This run uses the IHP SG13G2 PDK with a modified .lib file. The gates' delay, capacitance and power values were changed, so the results differ from those of the original IHP SG13G2. The other PDK files (.lef, .gds, wire RC) are unchanged.

[src/rtl/firebird7_in_gate1_tessent_data_mux_ctrl.sv]
// firebird7_in_gate1_tessent_data_mux_ctrl: IJTAG TDR driving gate1 data-mux override select/data with optional auto-release pulse
module firebird7_in_gate1_tessent_data_mux_ctrl #(
   parameter int WIDTH        = 3,
   parameter int PULSE_CYCLES = 16
) (
   input  logic             ijtag_tck,
   input  logic             ijtag_reset,
   input  logic             ijtag_sel,
   input  logic             ijtag_ce,
   input  logic             ijtag_se,
   input  logic             ijtag_ue,
   input  logic             ijtag_si,
   output logic             ijtag_so,
   input  logic [WIDTH-1:0] observe_data_in,
   output logic             ijtag_select,
   output logic [WIDTH-1:0] ijtag_data_out,
   output logic             pulse_active
);
   localparam int L  = WIDTH + 2;
   localparam int CW = $clog2(PULSE_CYCLES + 1);

   logic [L-1:0]     r_sr;
   logic             r_sel;
   logic             r_mode;
   logic [WIDTH-1:0] r_data;
   logic [CW-1:0]    r_cnt;
   logic             w_upd;

   assign w_upd = ijtag_sel & ijtag_ue;

   always_ff @(posedge ijtag_tck) begin
      if (!ijtag_reset) begin
         r_sr   <= '0;
         r_sel  <= 1'b0;
         r_mode <= 1'b0;
         r_data <= '0;
         r_cnt  <= '0;
      end else begin
         if (ijtag_sel & ijtag_ce)
            r_sr <= {observe_data_in, r_mode, r_sel};
         else if (ijtag_sel & ijtag_se)
            r_sr <= {ijtag_si, r_sr[L-1:1]};
         // update consumes the pre-edge sr and retriggers any running pulse
         if (w_upd) begin
            r_data <= r_sr[L-1:2];
            r_mode <= r_sr[1];
            r_sel  <= r_sr[0];
            r_cnt  <= (r_sr[0] & r_sr[1]) ? CW'(PULSE_CYCLES) : '0;
         end else if (r_cnt != '0) begin
            r_cnt <= r_cnt - 1'b1;
            if (r_cnt == CW'(1))
               r_sel <= 1'b0;
         end
      end
   end

   assign ijtag_so       = r_sr[0];
   assign ijtag_select   = r_sel;
   assign ijtag_data_out = r_data;
   assign pulse_active   = (r_cnt != '0);
endmodule

[config.mk]
export PLATFORM = ihp-sg13g2
export DESIGN_NAME = firebird7_in_gate1_tessent_data_mux_ctrl
export DESIGN_NICKNAME = d
export VERILOG_FILES = /design/src/rtl/firebird7_in_gate1_tessent_data_mux_ctrl.sv
export SDC_FILE = /design/constraint.sdc
export NUM_CORES = 1
export LEC_CHECK = 0
export BUFFER_PORTS_ARGS = -buffer_cell sg13g2_buf_4
export CORE_AREA = 17 17 80 83
export CTS_BUF_LIST = sg13g2_buf_8 sg13g2_buf_16
export CTS_CLUSTER_SIZE = 6
export DETAILED_ROUTE_END_ITERATION = 10
export DIE_AREA = 0 0 97 100
export LIB_FILES = /design/modified/sg13g2_stdcell_typ_1p20V_25C.lib
export PLACE_DENSITY = 0.54
export RECOVER_POWER = 50
export SLEW_MARGIN = 10
export SYNTH_ARGS = -nofsm -noshare
export SYNTH_HDL_FRONTEND = slang
export SYNTH_SLANG_ARGS = --single-unit
export TNS_END_PERCENT = 50
[constraint.sdc]
create_clock -name ijtag_tck -period 1.1 [get_ports ijtag_tck]
set_clock_uncertainty 0.05 [all_clocks]
set_input_delay 0.165 -clock ijtag_tck [delete_from_list [all_inputs] [get_ports ijtag_tck]]
set_output_delay 0.165 -clock ijtag_tck [all_outputs]
set_load 0.02 [all_outputs]
[ihp-sg13g2_excerpts/config.mk]
# Excerpt of ihp-sg13g2/config.mk
# The design's config.mk overrides what is set with ?=.
export DONT_USE_CELLS += \
sg13g2_lgcp_1 \
sg13g2_sighold \
sg13g2_slgcp_1 \
sg13g2_dfrbp_2
export IO_PLACER_V ?= Metal2
export IO_PLACER_H ?= Metal3
export CORE_MARGIN ?= 17.5
export PLACE_DENSITY ?= 0.65
export MIN_ROUTING_LAYER    ?= Metal2
export MAX_ROUTING_LAYER    ?= Metal5
[ihp-sg13g2_excerpts/tech.lef]
# Excerpt of ihp-sg13g2/lef/sg13g2_tech.lef
LAYER Metal1
  TYPE ROUTING ;
  DIRECTION HORIZONTAL ;
  PITCH 0.42 ;
  WIDTH 0.16 ;
END Metal1
LAYER Metal2
  TYPE ROUTING ;
  DIRECTION VERTICAL ;
  PITCH 0.48 ;
  WIDTH 0.20 ;
END Metal2
LAYER Metal3
  TYPE ROUTING ;
  DIRECTION HORIZONTAL ;
  PITCH 0.42 ;
  WIDTH 0.20 ;
END Metal3
LAYER Metal4
  TYPE ROUTING ;
  DIRECTION VERTICAL ;
  PITCH 0.48 ;
  WIDTH 0.20 ;
END Metal4
LAYER Metal5
  TYPE ROUTING ;
  DIRECTION HORIZONTAL ;
  PITCH 0.42 ;
  WIDTH 0.20 ;
END Metal5
# Excerpt of ihp-sg13g2/lef/sg13g2_stdcell.lef
SITE CoreSite
  CLASS CORE ;
  SIZE 0.48 BY 3.78 ;
END CoreSite
[ihp-sg13g2_excerpts/setRC.tcl]
# Excerpt of ihp-sg13g2/setRC.tcl
# kohm/um and pF/um, for estimates until the routed wires are extracted.
set_layer_rc -layer Metal2 -resistance 2.53519E-03 -capacitance 1.69121E-04
set_layer_rc -layer Metal3 -resistance 1.54329E-03 -capacitance 1.82832E-04
set_layer_rc -layer Metal4 -resistance 6.31424E-04 -capacitance 1.66454E-04
set_layer_rc -layer Metal5 -resistance 6.84051E-04 -capacitance 8.57431E-05
set_wire_rc -signal -resistance 2.07259E-03 -capacitance 1.73072E-04
set_wire_rc -clock -resistance 2.48603E-03 -capacitance 1.44812E-04
[ihp-sg13g2_excerpts/modified/cells.lib]
/* Modified .lib (not the original IHP SG13G2 values) */
/* An excerpt, not the whole library; the values are the modified ones that the flow read. Cells:
   for some kinds of gate, the type with the most total area after synthesis of the first run. It
   also covers part of the worst setup path after layout of the first run. Some of that path's arcs
   have their delay table, with only the index points near the path's slews and loads. The other
   tables are samples, cut to their first index points. Everything else is left out. */
/* /design/modified/sg13g2_stdcell_typ_1p20V_25C.lib (modified) */
library (sg13g2_stdcell_typ_1p20V_25C) {
  delay_model : table_lookup;
  capacitive_load_unit (1,pf);
  leakage_power_unit : "1pW";
  time_unit : "1ns";
  voltage_unit : "1V";
  input_threshold_pct_fall : 50;
  input_threshold_pct_rise : 50;
  nom_voltage : 1.2;
  output_threshold_pct_fall : 50;
  output_threshold_pct_rise : 50;
  slew_lower_threshold_pct_fall : 20;
  slew_lower_threshold_pct_rise : 20;
  slew_upper_threshold_pct_fall : 80;
  slew_upper_threshold_pct_rise : 80;
  power_lut_template (POWER_7x7ds1) {
    variable_1 : input_transition_time;
    variable_2 : total_output_net_capacitance;
  }
  lu_table_template (TIMING_DELAY_7x7ds1) {
    variable_1 : input_net_transition;
    variable_2 : total_output_net_capacitance;
  }
  power_lut_template (passive_POWER_7x1ds1) {
    variable_1 : input_transition_time;
  }
  cell (sg13g2_a21oi_1) {
    area : 9.072;
    cell_leakage_power : 83.5682;
    pin (Y) {
      direction : "output";
      function : "!((A1*A2)+B1)";
      timing () {
        related_pin : "A1";
        timing_sense : negative_unate;
        timing_type : combinational;
        cell_rise (TIMING_DELAY_7x7ds1) {
          index_1 ("0.0186, 0.0966");
          index_2 ("0.001, 0.0234");
          values ( \
            "0.0628597, 0.239462", \
            "0.0973481, 0.282957" \
          );
        }
      }
      internal_power () {
        related_pin : "B1";
        rise_power (POWER_7x7ds1) {
          index_1 ("0.0186, 0.0966");
          index_2 ("0.001, 0.0234, 0.039");
          values ( \
            "0.00313079, 0.00375545, 0.00369782", \
            "0.0030478, 0.00340801, 0.00347507" \
          );
        }
      }
    }
    pin (A1) {
      direction : "input";
      capacitance : 0.00298378;
      rise_capacitance : 0.00295606;
      fall_capacitance : 0.0030115;
    }
    pin (A2) {
      direction : "input";
      capacitance : 0.003019;
      rise_capacitance : 0.00306486;
      fall_capacitance : 0.00297313;
    }
    pin (B1) {
      direction : "input";
      capacitance : 0.00284951;
      rise_capacitance : 0.00291931;
      fall_capacitance : 0.00277971;
    }
  }
  cell (sg13g2_and3_1) {
    area : 12.7008;
    cell_leakage_power : 73.331;
    pin (X) {
      direction : "output";
      function : "(A*B*C)";
      timing () {
        related_pin : "A";
        timing_sense : positive_unate;
        timing_type : combinational;
        cell_rise (TIMING_DELAY_7x7ds1) {
          index_1 ("0.0186, 0.0966");
          index_2 ("0.001, 0.0234, 0.039");
          values ( \
            "0.103385, 0.190334, 0.240892", \
            "0.139955, 0.227491, 0.278379" \
          );
        }
      }
    }
    pin (A) {
      direction : "input";
      capacitance : 0.00261179;
      rise_capacitance : 0.00260446;
      fall_capacitance : 0.00261911;
    }
    pin (B) {
      direction : "input";
      capacitance : 0.00258984;
      rise_capacitance : 0.00263323;
      fall_capacitance : 0.00254646;
    }
    pin (C) {
      direction : "input";
      capacitance : 0.00259815;
      rise_capacitance : 0.00265391;
      fall_capacitance : 0.0025424;
    }
  }
  cell (sg13g2_buf_4) {
    area : 14.5152;
    pin (X) {
      direction : "output";
      function : "A";
      timing () {
        related_pin : "A";
        timing_sense : positive_unate;
        timing_type : combinational;
        cell_fall (TIMING_DELAY_7x7ds1) {
          index_1 ("0.0186, 0.0966");
          index_2 ("0.001, 0.0936");
          values ( \
            "0.0836758, 0.169706", \
            "0.133792, 0.221174" \
          );
        }
      }
    }
    pin (A) {
      direction : "input";
      capacitance : 0.00425747;
      rise_capacitance : 0.00443808;
      fall_capacitance : 0.00407688;
    }
  }
  cell (sg13g2_buf_8) {
    area : 23.5872;
    cell_leakage_power : 367.126;
    pin (X) {
      direction : "output";
      function : "A";
    }
    pin (A) {
      direction : "input";
      capacitance : 0.00985065;
      rise_capacitance : 0.0100152;
      fall_capacitance : 0.00968613;
    }
  }
  cell (sg13g2_dfrbpq_1) {
    area : 48.9888;
    cell_leakage_power : 250.153;
    pin (Q) {
      direction : "output";
      function : "IQ";
    }
    pin (CLK) {
      direction : "input";
      capacitance : 0.00299125;
      rise_capacitance : 0.0032069;
      fall_capacitance : 0.00273967;
      internal_power () {
        rise_power (passive_POWER_7x1ds1) {
          index_1 ("0.0186, 0.0966");
          values ( \
            "0.0156865, 0.0151379" \
          );
        }
      }
    }
    pin (D) {
      direction : "input";
      capacitance : 0.00153319;
      rise_capacitance : 0.00152229;
      fall_capacitance : 0.0015441;
    }
    pin (RESET_B) {
      direction : "input";
      capacitance : 0.00549359;
      rise_capacitance : 0.00550432;
      fall_capacitance : 0.00548465;
    }
    ff (IQ,IQN) {
      clear : "RESET_B'";
      clocked_on : "CLK";
      next_state : "D";
    }
  }
  cell (sg13g2_dfrbpq_2) {
    area : 50.8032;
    pin (Q) {
      direction : "output";
      function : "IQ";
      timing () {
        related_pin : "CLK";
        timing_sense : non_unate;
        timing_type : rising_edge;
        cell_fall (TIMING_DELAY_7x7ds1) {
          index_1 ("0.0186, 0.0966");
          index_2 ("0.001, 0.0468");
          values ( \
            "0.198487, 0.272711", \
            "0.243204, 0.317342" \
          );
        }
      }
    }
    pin (CLK) {
      direction : "input";
      capacitance : 0.00300138;
      rise_capacitance : 0.0032174;
      fall_capacitance : 0.00274937;
    }
    pin (D) {
      direction : "input";
      capacitance : 0.00153714;
      rise_capacitance : 0.0015264;
      fall_capacitance : 0.0015479;
    }
    pin (RESET_B) {
      direction : "input";
      capacitance : 0.00554118;
      rise_capacitance : 0.00555237;
      fall_capacitance : 0.00553186;
    }
    ff (IQ,IQN) {
      clear : "RESET_B'";
      clocked_on : "CLK";
      next_state : "D";
    }
  }
  cell (sg13g2_inv_1) {
    area : 5.4432;
    cell_leakage_power : 48.5125;
    pin (Y) {
      direction : "output";
      function : "!(A)";
      timing () {
        related_pin : "A";
        timing_sense : negative_unate;
        timing_type : combinational;
        cell_rise (TIMING_DELAY_7x7ds1) {
          index_1 ("0.0186, 0.0966");
          index_2 ("0.001, 0.0234");
          values ( \
            "0.0250889, 0.103574", \
            "0.0485967, 0.155402" \
          );
        }
      }
    }
    pin (A) {
      direction : "input";
      capacitance : 0.00240866;
      rise_capacitance : 0.00245213;
      fall_capacitance : 0.0023652;
    }
  }
  cell (sg13g2_mux2_1) {
    area : 18.144;
    cell_leakage_power : 120.706;
    pin (X) {
      direction : "output";
      function : "(!S*A0)+(S*A1)";
      timing () {
        related_pin : "A0";
        timing_sense : positive_unate;
        timing_type : combinational;
        cell_rise (TIMING_DELAY_7x7ds1) {
          index_1 ("0.0186, 0.0966, 0.174");
          index_2 ("0.001, 0.0234");
          values ( \
            "0.0606548, 0.114873", \
            "0.08792, 0.142394", \
            "0.106474, 0.161633" \
          );
        }
      }
    }
    pin (A0) {
      direction : "input";
      capacitance : 0.00311422;
      rise_capacitance : 0.00316177;
      fall_capacitance : 0.00306665;
    }
    pin (A1) {
      direction : "input";
      capacitance : 0.00323076;
      rise_capacitance : 0.00327813;
      fall_capacitance : 0.0031834;
    }
    pin (S) {
      direction : "input";
      capacitance : 0.00565635;
      rise_capacitance : 0.00570818;
      fall_capacitance : 0.00560451;
    }
  }
  cell (sg13g2_nand2_1) {
    area : 7.2576;
    cell_leakage_power : 49.5598;
    pin (Y) {
      direction : "output";
      function : "!(A*B)";
    }
    pin (A) {
      direction : "input";
      capacitance : 0.00245304;
      rise_capacitance : 0.00248849;
      fall_capacitance : 0.00241759;
    }
    pin (B) {
      direction : "input";
      capacitance : 0.0025314;
      rise_capacitance : 0.00263163;
      fall_capacitance : 0.00243117;
    }
  }
  cell (sg13g2_nand2b_1) {
    area : 9.072;
    pin (Y) {
      direction : "output";
      function : "!(!A_N*B)";
      timing () {
        related_pin : "B";
        timing_sense : negative_unate;
        timing_type : combinational;
        cell_fall (TIMING_DELAY_7x7ds1) {
          index_1 ("0.0966, 0.174");
          index_2 ("0.001, 0.0234");
          values ( \
            "0.0782964, 0.214996", \
            "0.0965452, 0.254504" \
          );
        }
      }
    }
    pin (A_N) {
      direction : "input";
      capacitance : 0.00190585;
      rise_capacitance : 0.00193129;
      fall_capacitance : 0.00188042;
    }
    pin (B) {
      direction : "input";
      capacitance : 0.00257156;
      rise_capacitance : 0.00267215;
      fall_capacitance : 0.00247098;
    }
  }
  cell (sg13g2_nor3_1) {
    area : 9.072;
    cell_leakage_power : 68.4606;
    pin (Y) {
      direction : "output";
      function : "!(A+B+C)";
    }
    pin (A) {
      direction : "input";
      capacitance : 0.00264966;
      rise_capacitance : 0.00261371;
      fall_capacitance : 0.0026856;
    }
    pin (B) {
      direction : "input";
      capacitance : 0.00265959;
      rise_capacitance : 0.00265113;
      fall_capacitance : 0.00266805;
    }
    pin (C) {
      direction : "input";
      capacitance : 0.00255091;
      rise_capacitance : 0.00261904;
      fall_capacitance : 0.00248278;
    }
  }
  cell (sg13g2_nor3_2) {
    area : 16.3296;
    pin (Y) {
      direction : "output";
      function : "!(A+B+C)";
      timing () {
        related_pin : "A";
        timing_sense : negative_unate;
        timing_type : combinational;
        cell_rise (TIMING_DELAY_7x7ds1) {
          index_1 ("0.0186, 0.0966, 0.174");
          index_2 ("0.001, 0.0468");
          values ( \
            "0.0942575, 0.370593", \
            "0.128102, 0.407526", \
            "0.148196, 0.436871" \
          );
        }
      }
    }
    pin (A) {
      direction : "input";
      capacitance : 0.00506853;
      rise_capacitance : 0.00501064;
      fall_capacitance : 0.00512641;
    }
    pin (B) {
      direction : "input";
      capacitance : 0.00506158;
      rise_capacitance : 0.00506013;
      fall_capacitance : 0.00506303;
    }
    pin (C) {
      direction : "input";
      capacitance : 0.00490323;
      rise_capacitance : 0.00505397;
      fall_capacitance : 0.00475248;
    }
  }
  cell (sg13g2_o21ai_1) {
    area : 9.072;
    cell_leakage_power : 83.5824;
    pin (Y) {
      direction : "output";
      function : "!((A1+A2)*B1)";
      timing () {
        related_pin : "A1";
        timing_sense : negative_unate;
        timing_type : combinational;
        cell_rise (TIMING_DELAY_7x7ds1) {
          index_1 ("0.0186, 0.0966");
          index_2 ("0.001, 0.0234, 0.039");
          values ( \
            "0.0815466, 0.272825, 0.4038", \
            "0.116325, 0.312359, 0.44368" \
          );
        }
      }
      internal_power () {
        related_pin : "B1";
        rise_power (POWER_7x7ds1) {
          index_1 ("0.0186, 0.0966, 0.174");
          index_2 ("0.001, 0.0234, 0.039");
          values ( \
            "0.00238207, 0.00310443, 0.00309371", \
            "0.00216635, 0.00277245, 0.00282726", \
            "0.00237491, 0.00256898, 0.00276077" \
          );
        }
      }
    }
    pin (A1) {
      direction : "input";
      capacitance : 0.00407958;
      rise_capacitance : 0.00419166;
      fall_capacitance : 0.00396749;
    }
    pin (A2) {
      direction : "input";
      capacitance : 0.00404213;
      rise_capacitance : 0.00426832;
      fall_capacitance : 0.00381593;
    }
    pin (B1) {
      direction : "input";
      capacitance : 0.00388365;
      rise_capacitance : 0.00399254;
      fall_capacitance : 0.00377476;
    }
  }
  cell (sg13g2_or2_1) {
    area : 9.072;
    cell_leakage_power : 72.3838;
    pin (X) {
      direction : "output";
      function : "(A+B)";
      timing () {
        related_pin : "A";
        timing_sense : positive_unate;
        timing_type : combinational;
        cell_rise (TIMING_DELAY_7x7ds1) {
          index_1 ("0.0186, 0.0966");
          index_2 ("0.001, 0.0234");
          values ( \
            "0.0479117, 0.10399", \
            "0.0795008, 0.136024" \
          );
        }
      }
    }
    pin (A) {
      direction : "input";
      capacitance : 0.00195031;
      rise_capacitance : 0.00194285;
      fall_capacitance : 0.00195777;
    }
    pin (B) {
      direction : "input";
      capacitance : 0.00181472;
      rise_capacitance : 0.00185568;
      fall_capacitance : 0.00177376;
    }
  }
  cell (sg13g2_tiehi) {
    area : 7.2576;
    cell_leakage_power : 32.517;
    pin (L_HI) {
      direction : "output";
      function : "1";
    }
  }
}
The following results are with the modified .lib, not the original.
Word-level counts from Yosys, hierarchy flattened
Index checks and enable logic that the tools add are counted.
{"block": "classes", "add_sub_neg": 1, "eq_ne": 1, "muxes": 8, "bitwise": 4, "reduce_logical": 5}
{"cell": "$mux W5", "count": 5}
{"cell": "$reduce_bool A2 Y1", "count": 3}
{"cell": "$eq A5 B1 Y1 const B", "count": 1}
{"cell": "$reduce_bool A5 Y1", "count": 1}
{"cell": "$sub A5 B1 Y5 const B", "count": 1}
{"cell": "$and A1 B1 Y1", "count": 4}
{"cell": "$mux W1", "count": 3}
{"cell": "$reduce_and A2 Y1", "count": 1}
{"block": "word_totals", "regBits": 15, "inputBits": 10, "out_inout_bits": 6, "word_cells": 24}

Depth between registers and ports, before layout
Gate-level depths: netlist of the first run.
{"block": "logic_depth", "ltp_word": 4, "ltp_mapped": 4, "ltp_nobuf": 3}

Least setup slack after synthesis of the first run
OpenSTA, ideal clock, no wires.
{"block": "synth_timing", "kind": "reg-to-output", "startpoint": "register r_cnt[2]", "endpoint": "output pulse_active", "t_arrival_ps": 648, "required_ps": 885, "slack_ps": 237, "stages_incl_launch_ff": 3, "path_buffers": 0, "cell_sequence": "dfrbpq_1 > nor3_1 > nand2b_1"}
{"block": "synth_via", "elab_chain_len": 1}
{"item": "start, declared", "line": "26", "text": "logic [CW-1:0] r_cnt;"}
{"item": "start signal, assigned", "line": "48", "text": "r_cnt <= (r_sr[0] & r_sr[1]) ? CW'(PULSE_CYCLES) : '0;"}
{"item": "start signal, assigned", "line": "50", "text": "r_cnt <= r_cnt - 1'b1;"}
{"item": "$reduce_bool A5 Y1", "line": "60", "text": "assign pulse_active = (r_cnt != '0);"}
{"item": "end, declared", "line": "17", "text": "output logic pulse_active"}
Every way passes these cells.

Worst setup path after layout of the first run
{"block": "layout_timing", "startpoint": "register r_cnt[3]", "endpoint": "output pulse_active"}
The elaborated chain is that of the path after synthesis.

Cells and area after synthesis of the first run, for the excerpt's cell types
{"lib_cell": "dfrbpq_1", "count": 15, "total_area_um2": 734.8}
{"lib_cell": "a21oi_1", "count": 12, "total_area_um2": 108.9}
{"lib_cell": "o21ai_1", "count": 9, "total_area_um2": 81.6}
{"lib_cell": "nand2_1", "count": 11, "total_area_um2": 79.8}
{"lib_cell": "nand2b_1", "count": 6, "total_area_um2": 54.4}
{"lib_cell": "and3_1", "count": 4, "total_area_um2": 50.8}
{"lib_cell": "nor3_1", "count": 3, "total_area_um2": 27.2}
{"lib_cell": "buf_8", "count": 1, "total_area_um2": 23.6}
{"lib_cell": "mux2_1", "count": 1, "total_area_um2": 18.1}
{"lib_cell": "or2_1", "count": 2, "total_area_um2": 18.1}
{"lib_cell": "inv_1", "count": 3, "total_area_um2": 16.3}
{"lib_cell": "buf_4", "count": 1, "total_area_um2": 14.5}
{"lib_cell": "tiehi", "count": 1, "total_area_um2": 7.3}
{"lib_cell": "other types (10)", "count": 13, "total_area_um2": 156.0}
{"lib_cell": "all cells", "count": 82, "total_area_um2": 1391.6}

Cell delays on the worst setup path of the routed design of the first run
With extracted wires. A load is pins plus wire; the timer also models wire resistance, so a delay can differ from the table's value at that load.
{"block": "layout_launch", "kind": "reg-to-output", "launch_clock_arrival_ns": 0.1952}
{"lib_cell": "dfrbpq_2", "pins": "CLK to Q", "edge_in_out": "rise to fall", "wire_delay_in_ns": 0.0000, "input_slew_ns": 0.0326, "output_load_pF": 0.0240, "cell_delay_ns": 0.2436}
{"lib_cell": "nor3_2", "pins": "A to Y", "edge_in_out": "fall to rise", "wire_delay_in_ns": 0.0002, "input_slew_ns": 0.0585, "output_load_pF": 0.0086, "cell_delay_ns": 0.1580}
{"lib_cell": "nand2b_1", "pins": "B to Y", "edge_in_out": "rise to fall", "wire_delay_in_ns": 0.0001, "input_slew_ns": 0.1257, "output_load_pF": 0.0050, "cell_delay_ns": 0.1111}
{"lib_cell": "buf_4", "pins": "A to X", "edge_in_out": "fall to fall", "wire_delay_in_ns": 0.0000, "input_slew_ns": 0.0674, "output_load_pF": 0.0224, "cell_delay_ns": 0.1350}
{"block": "layout_path_end", "t_arrival_ns": 0.8435, "required_ns": 0.8850, "slack_ns": 0.0415}

The following results are with the modified .lib, not the original.
==> flow_summary_export.csv, run 1 <==
group,metric,value,unit
clocking,insertion_delay,0.20,ns
floorplan,io_pins,16,
setup_path,path_max_fanout,6,
timing,rsz0062_at_grt,"yes",
floorplan,rows,16,
logic_synthesis,syn_avg_cell_area,17.0,µm²
timing,relSlewSlack,88.8,%
routing,drt_iter0_drc,19,
logic_synthesis,syn_area,1390,µm²
timing,drv_fanout,0,
global_routing,grt_antenna_before_repair,0,
floorplan,start_util,36.9,%
final_layout,final_cells,116,
global_routing,grt_pass1_wl,4020,µm
place,place_inst,110,
setup_path,critPathKind,"reg2out",
routing,wl,2430,µm
setup_path,cp_slowest_cell,"dfrbpq_2",
timing,fin_hold_ws,0.157,ns
pwr,power_density,908,nW/µm²
setup_path,crit_chain,"nor3_2 > nand2b_1 > buf_4",
clocking,clkSlewWorstSetupHoldPaths,0.03,ns
logic_synthesis,synth_warnings,1,
floorplan,die_x,97,µm
global_routing,grt_pass1_vias,671,
pwr,ir_worst_vdd,3050,µV
setup_path,crit_start,"r_cnt[3]",
logic_synthesis,postSynthCellCount,82,
place,dp_hpwl,1860,µm
timing,final-setup-viol-count,0,
clocking,cts_tree,"built",
pwr,leakage,73.1,nW
setup_path,cpPeakStageDelay,0.24,ns
final_layout,nets,127,
clocking,cts_max_path_buffers,2,
min_path,holdCritStartpoint,"ijtag_reset",
place,portBuffers,15,
routing,drc,0,
timing,setup_ws,0.0415,ns
timing,hold_violations,0,
final_layout,diodes,0,
routing,vias,607,
logic_synthesis,ys_ff_latch,15,
final_layout,layout-drive-gt1-share,21.6,%
clocking,htree_levels,2,
routing,vias_per_cell,5.23,
timing,final.min_clock_period,1.06,ns
clocking,hold_buffers,0,
final_layout,area_growth,28.3,%
setup_path,timing.rr.start,"r_sr[2]",
clocking,numCtsBuffers,5,
floorplan,core-area,3770,µm²
routing,ant_nets,0,
floorplan,die_area,9700,µm²
timing,drv_slew,0,
global_routing,grt_start_max_net_pins,8,
clocking,cts_root_buffer,"buf_8",
timing,tightest_slew,0.280,ns
setup_path,cp-end-kind,"output port",
logic_synthesis,ys_types,23,
setup_path,cp.arrival,0.84,ns
timing,fmax,945,MHz
global_routing,grt.overflow.total,0,
routing,dr.pass1.iters,4,
status,status,"finished, final reports clean",
place,post-place-ws,0.133,ns
logic_synthesis,yosysSeqAreaShare,52.8,%
routing,wl_per_cell,21.0,µm
timing,finalCritPeriodShare,96.2,%
setup_path,critPathRequiredTime,0.88,ns
min_path,min_path_type,"in2reg",
setup_path,worstSetupStartpointType,"flip-flop",
place,place.gp.congestion,0.471,
clocking,clkSinkCount,15,
floorplan,dieHeight,100,µm
floorplan,tap_cells,0,
job,max_cap_viol_count,0,
global_routing,groute.usage.overall,4.13,%
[power breakdown]
part	internal, mW	switching [mW]
Clock	0.283	0.170
Sequential	1.08	0.00931
Combinational	0.0358	0.0434
Total	1.40	0.223
[timing repair]
action	CTS	global route
gates cloned	0	0
resized for setup	2	3
setup endpoints to repair	1	1
pin swaps	1	1
setup buffers	0	0
endpoints found under the hold margin	0	0
[per-layer routing]
metal | routed length (µm) | vias up | global-route usage (%)
Metal3 | 1010 | 0 | 6.38
Metal1 | - | 349 | -
Metal5 | 0 | - | 0
Metal4 | 0 | 0 | 0
Metal2 | 1430 | 258 | 10.8
[layout make-up]
type                    count  area, µm²
flip-flops and latches     15        742
clock buffers               5        118
repair buffers             16        196
clock inverters             1       5.44
inverters                   3       16.3
multi-input cells          61        599
tie cells                  15        109
fillers                   241       1990
[kinds of logic (layout without fill, tap and decap cells)]
family | after synthesis | in the layout | share of synthesized area [%]
and+or+nand+nor | 37 | 37 | 25.7
AOI/OAI and AO/OA | 23 | 23 | 15.8
DFF | 15 | 15 | 52.8
buffers and inverters | 5 | 25 | 3.91
other | 1 | 15 | 0.522
muxes | 1 | 1 | 1.30
[cell usage after synthesis (all sizes together)]
| cell type | instances | share of area [%] |
|---|---|---|
| nand4 | 1 | 0.78 |
| nand3b | 1 | 0.91 |
| buf | 2 | 2.7 |
| nand2b | 6 | 3.9 |
| nor2 | 1 | 0.52 |
| mux2 | 1 | 1.3 |
| and3 | 4 | 3.7 |
| a221oi | 2 | 2.1 |
| or3 | 1 | 0.91 |
| nor3 | 3 | 2.0 |
| nor4 | 1 | 1.6 |
| dfrbpq | 15 | 53 |
| a21oi | 12 | 7.8 |
| nor2b | 1 | 0.65 |
| inv | 3 | 1.2 |
| tiehi | 1 | 0.52 |
| nand3 | 1 | 0.65 |
| o21ai | 9 | 5.9 |
| and2 | 1 | 0.78 |
| nand2 | 14 | 8.1 |
| or2 | 2 | 1.3 |
[stage by stage]
step	total power [mW]	util, %	area (µm²)	setup TNS, ns
detailed placement	1.18	45.0	1700	0
floorplan	1.14	-	1490	0
finish	1.62	47.3	1790	0
global placement	1.18	45.0	1700	0
global route	1.67	47.3	1790	-0.0215
CTS	1.64	48.5	1830	0
[worst max-delay path: cells and delay by family (launching register included)]
| family | cells | cell delay (ns) |
|---|---|---|
| buf+inv | 1 | 0.13 |
| simple gates | 2 | 0.27 |
| flops | 1 | 0.24 |
[worst paths after layout]
kind | to | depth (start not counted) | slack, ns
worst max-delay path | pulse_active | 3 | 0.04
worst min-delay path | ijtag_select | 2 | 0.16
worst max register to register | r_sr[1] | 3 | 0.14
worst min register to register | r_cnt[0] | 1 | 0.29
[flip-flops by register name, summed over array words and instances, names as in the netlist]
register / flops
r_cnt: 5
r_sr: 5
ijtag_data_out: 3
ijtag_select: 1
r_mode: 1
[cells in the final DEF, fill, tap and decap left out, types with 4 or more instances in the layout]
cell      instances
nand2_1          12
o21ai_1           9
dfrbpq_1         11
inv_1             4
a21oi_1          12
buf_4            11
dfrbpq_2          4
nand2b_1          6
buf_8             5
and3_1            4
tiehi            15
buf_1             5
(Power assumes the default switching activity.)
==> run 2: changes to the inputs <==
--- a/config.mk
+++ b/config.mk
@@ -5,6 +5,7 @@
 export SDC_FILE = /design/constraint.sdc
 export NUM_CORES = 1
 export LEC_CHECK = 0
+export ABC_AREA = 1
 export BUFFER_PORTS_ARGS = -buffer_cell sg13g2_buf_4
 export CORE_AREA = 17 17 80 83
 export CTS_BUF_LIST = sg13g2_buf_8 sg13g2_buf_16
@@ -12,7 +13,7 @@
 export DETAILED_ROUTE_END_ITERATION = 10
 export DIE_AREA = 0 0 97 100
 export LIB_FILES = /design/modified/sg13g2_stdcell_typ_1p20V_25C.lib
-export PLACE_DENSITY = 0.54
+export PLACE_DENSITY = 0.55
 export RECOVER_POWER = 50
 export SLEW_MARGIN = 10
 export SYNTH_ARGS = -nofsm -noshare
The following results are with the modified .lib, not the original.
==> run 2 against run 1 <==
Against the previous run: area after synthesis rose by 3.8%; sequential share of layout area fell by 2.5 points; utilization increased by 2.7 points; power increased by 26%; cell count is 19% higher; global-route usage up 0.23 points; sequential power grew 12%; register-to-register slack worse by 0.06 ns; non-clock buffer count grew 3; worst hold slack got worse by 0.011 ns.
==> flow_summary_export.csv, run 2 <==
group,metric,value,unit
setup_path,critPathRequiredTime,0.88,ns
routing,metal2_length,1310,µm
setup_path,crit_chain,"nor2_2 > nand3_1 > buf_4",
place,portBuffers,15,
routing,drt_iter0_drc,40,
pwr,ir_worst_vdd,8670,µV
logic_synthesis,syn_area,1440,µm²
floorplan,rows,16,
final_layout,diodes,0,
clocking,clkSinkCount,15,
clocking,hold_buffers,0,
routing,drc,0,
timing,tightest_slew,0.373,ns
logic_synthesis,yosysSeqAreaShare,50.9,%
timing,finalCritPeriodShare,96.2,%
routing,ant_nets,0,
floorplan,dieHeight,100,µm
logic_synthesis,ys_types,18,
floorplan,core-area,3770,µm²
setup_path,path_max_fanout,3,
clocking,clkSlewWorstSetupHoldPaths,0.03,ns
global_routing,grt_antenna_before_repair,0,
min_path,min_path_type,"in2reg",
final_layout,layout-drive-gt1-share,21.0,%
clocking,cts_max_path_buffers,2,
routing,route.metal4.wl,47,µm
floorplan,tap_cells,0,
final_layout,nets,149,
logic_synthesis,synth_common_cells,"nand2_1 (18), dfrbpq_1 (15), nor2_1 (14)",
place,dp_hpwl,1970,µm
logic_synthesis,synthTopCellsByArea,"dfrbpq_1 (51%), nand2_1 (9.0%), nor2_1 (7.0%)",
floorplan,die_area,9700,µm²
pwr,leakage,71.5,nW
global_routing,grt.overflow.total,0,
routing,top_layer,"Metal4",
routing,wl_per_cell,18.0,µm
timing,relSlewSlack,85.1,%
setup_path,cpPeakStageDelay,0.23,ns
final_layout,area_growth,30.8,%
timing,drv_slew,0,
timing,hold_violations,0,
final_layout,fin_util,50.0,%
clocking,cts_tree,"built",
clocking,htree_levels,2,
routing,dr.pass1.iters,4,
global_routing,groute.usage.overall,4.37,%
clocking,insertion_delay,0.20,ns
routing,vias_per_cell,4.93,
place,place_inst,129,
place,place_area,1770,µm²
routing,metal3_length,1130,µm
final_layout,final_cells,138,
timing,final.min_clock_period,1.06,ns
global_routing,grt_start_max_net_pins,9,
setup_path,cp-end-kind,"output port",
logic_synthesis,postSynthCellCount,99,
global_routing,grt_pass1_vias,732,
clocking,cts_root_buffer,"buf_8",
logic_synthesis,yosys.area.top_type_share,50.9,%
pwr,power_density,1080,nW/µm²
logic_synthesis,ys_ff_latch,15,
timing,fmax,945,MHz
status,status,"finished, final reports clean",
global_routing,grt_pass1_wl,4240,µm
place,post-place-ws,0.0772,ns
logic_synthesis,yosysTopAreaCell,"dfrbpq_1",
logic_synthesis,yosys_most_used_dff,"dfrbpq_1",
place,place.gp.congestion,0.510,
final_layout,design_area,1890,µm²
logic_synthesis,yosysMostFrequentCell,"nand2_1",
timing,final-setup-viol-count,0,
logic_synthesis,synth_warnings,1,
setup_path,cp_slowest_cell,"dfrbpq_2",
timing,drv_fanout,0,
final_layout,final_common_cell,"nand2_1",
floorplan,io_pins,16,
setup_path,critPathKind,"reg2out",
final_layout,layout_common_cells,"nand2_1 (21), tiehi (15), nor2_1 (14), dfrbpq_1 (13)",
setup_path,worstSetupStartpointType,"flip-flop",
routing,wl,2490,µm
setup_path,cp.arrival,0.84,ns
clocking,numCtsBuffers,5,
timing,rsz0062_at_grt,"yes",
routing,vias,681,
floorplan,die_x,97,µm
timing,setup_ws,0.0422,ns
logic_synthesis,syn_avg_cell_area,14.6,µm²
floorplan,start_util,38.3,%
timing,fin_hold_ws,0.145,ns
job,max_cap_viol_count,0,
## run 2: changes by cell type in the layout (fill, tap and decap cells not counted), sizes merged, moves of 2 or more
cell,delta
nor2,+15
o21ai,-3
a221oi,-2
or2,-2
nand3,+7
a21oi,-5
nand2,+10
nand2b,-6
and3,-3
buf,+3
inv,+12
## run 2: repair_timing
| action | CTS | global route |
|---|---|---|
| setup endpoints to repair | 1 | 2 |
| setup buffers | 2 | 1 |
| gates resized for setup | 0 | 3 |
| cloned | 0 | 0 |
| pin swaps | 2 | 3 |
## run 2: layout make-up
cell class,count,area [µm²]
fill,229,1890
sequential,15,738
multi-input combinational,68,593
timing repair buffer,19,225
clock buffer,5,118
tie,15,109
inverter,15,99.8
clock inverter,1,5.44
## run 2: cells by family (layout without fill, tap and decap cells)
logic type | Yosys count | in the layout | share of synthesized area [%]
AND/OR/NAND/NOR | 53 | 53 | 31.2
flip-flops | 15 | 15 | 50.9
buffers and inverters | 15 | 40 | 6.78
AO/OA/AOI/OAI | 13 | 13 | 8.17
multiplexers | 2 | 2 | 2.51
other | 1 | 15 | 0.503
## run 2: routing by layer
layer	vias up	global-route usage, %
Metal4	0	0
Metal5	-	0
Metal3	8	6.87
Metal1	391	-
Metal2	282	11.2
## run 2: final timing paths
kind / end / start / slack [ns] / cells past startpoint
min: r_sr[4] / ijtag_reset / 0.15 / 3
min reg2reg: ijtag_data_out[0] / ijtag_data_out[0] / 0.31 / 2
max reg2reg: r_cnt[2] / r_cnt[0] / 0.08 / 6
max: pulse_active / r_cnt[3] / 0.04 / 3
## run 2: through the flow
stage | power (mW) | TNS (ns)
floorplan | 1.45 | 0
global placement | 1.57 | 0
detailed placement | 1.57 | 0
CTS | 2.04 | 0
global route | 2.13 | -0.0178
finish | 2.04 | 0
## run 2: critical path, delay by kind of cell, from the launching register on
family        cells  cell delay, ns
buf+inv           1            0.17
flops             1            0.23
simple gates      2            0.25
## run 2: power by group
group	total, mW	switching [mW]	internal (mW)
clock	0.448	0.165	0.283
combinational	0.374	0.206	0.168
sequential	1.22	0.0293	1.19
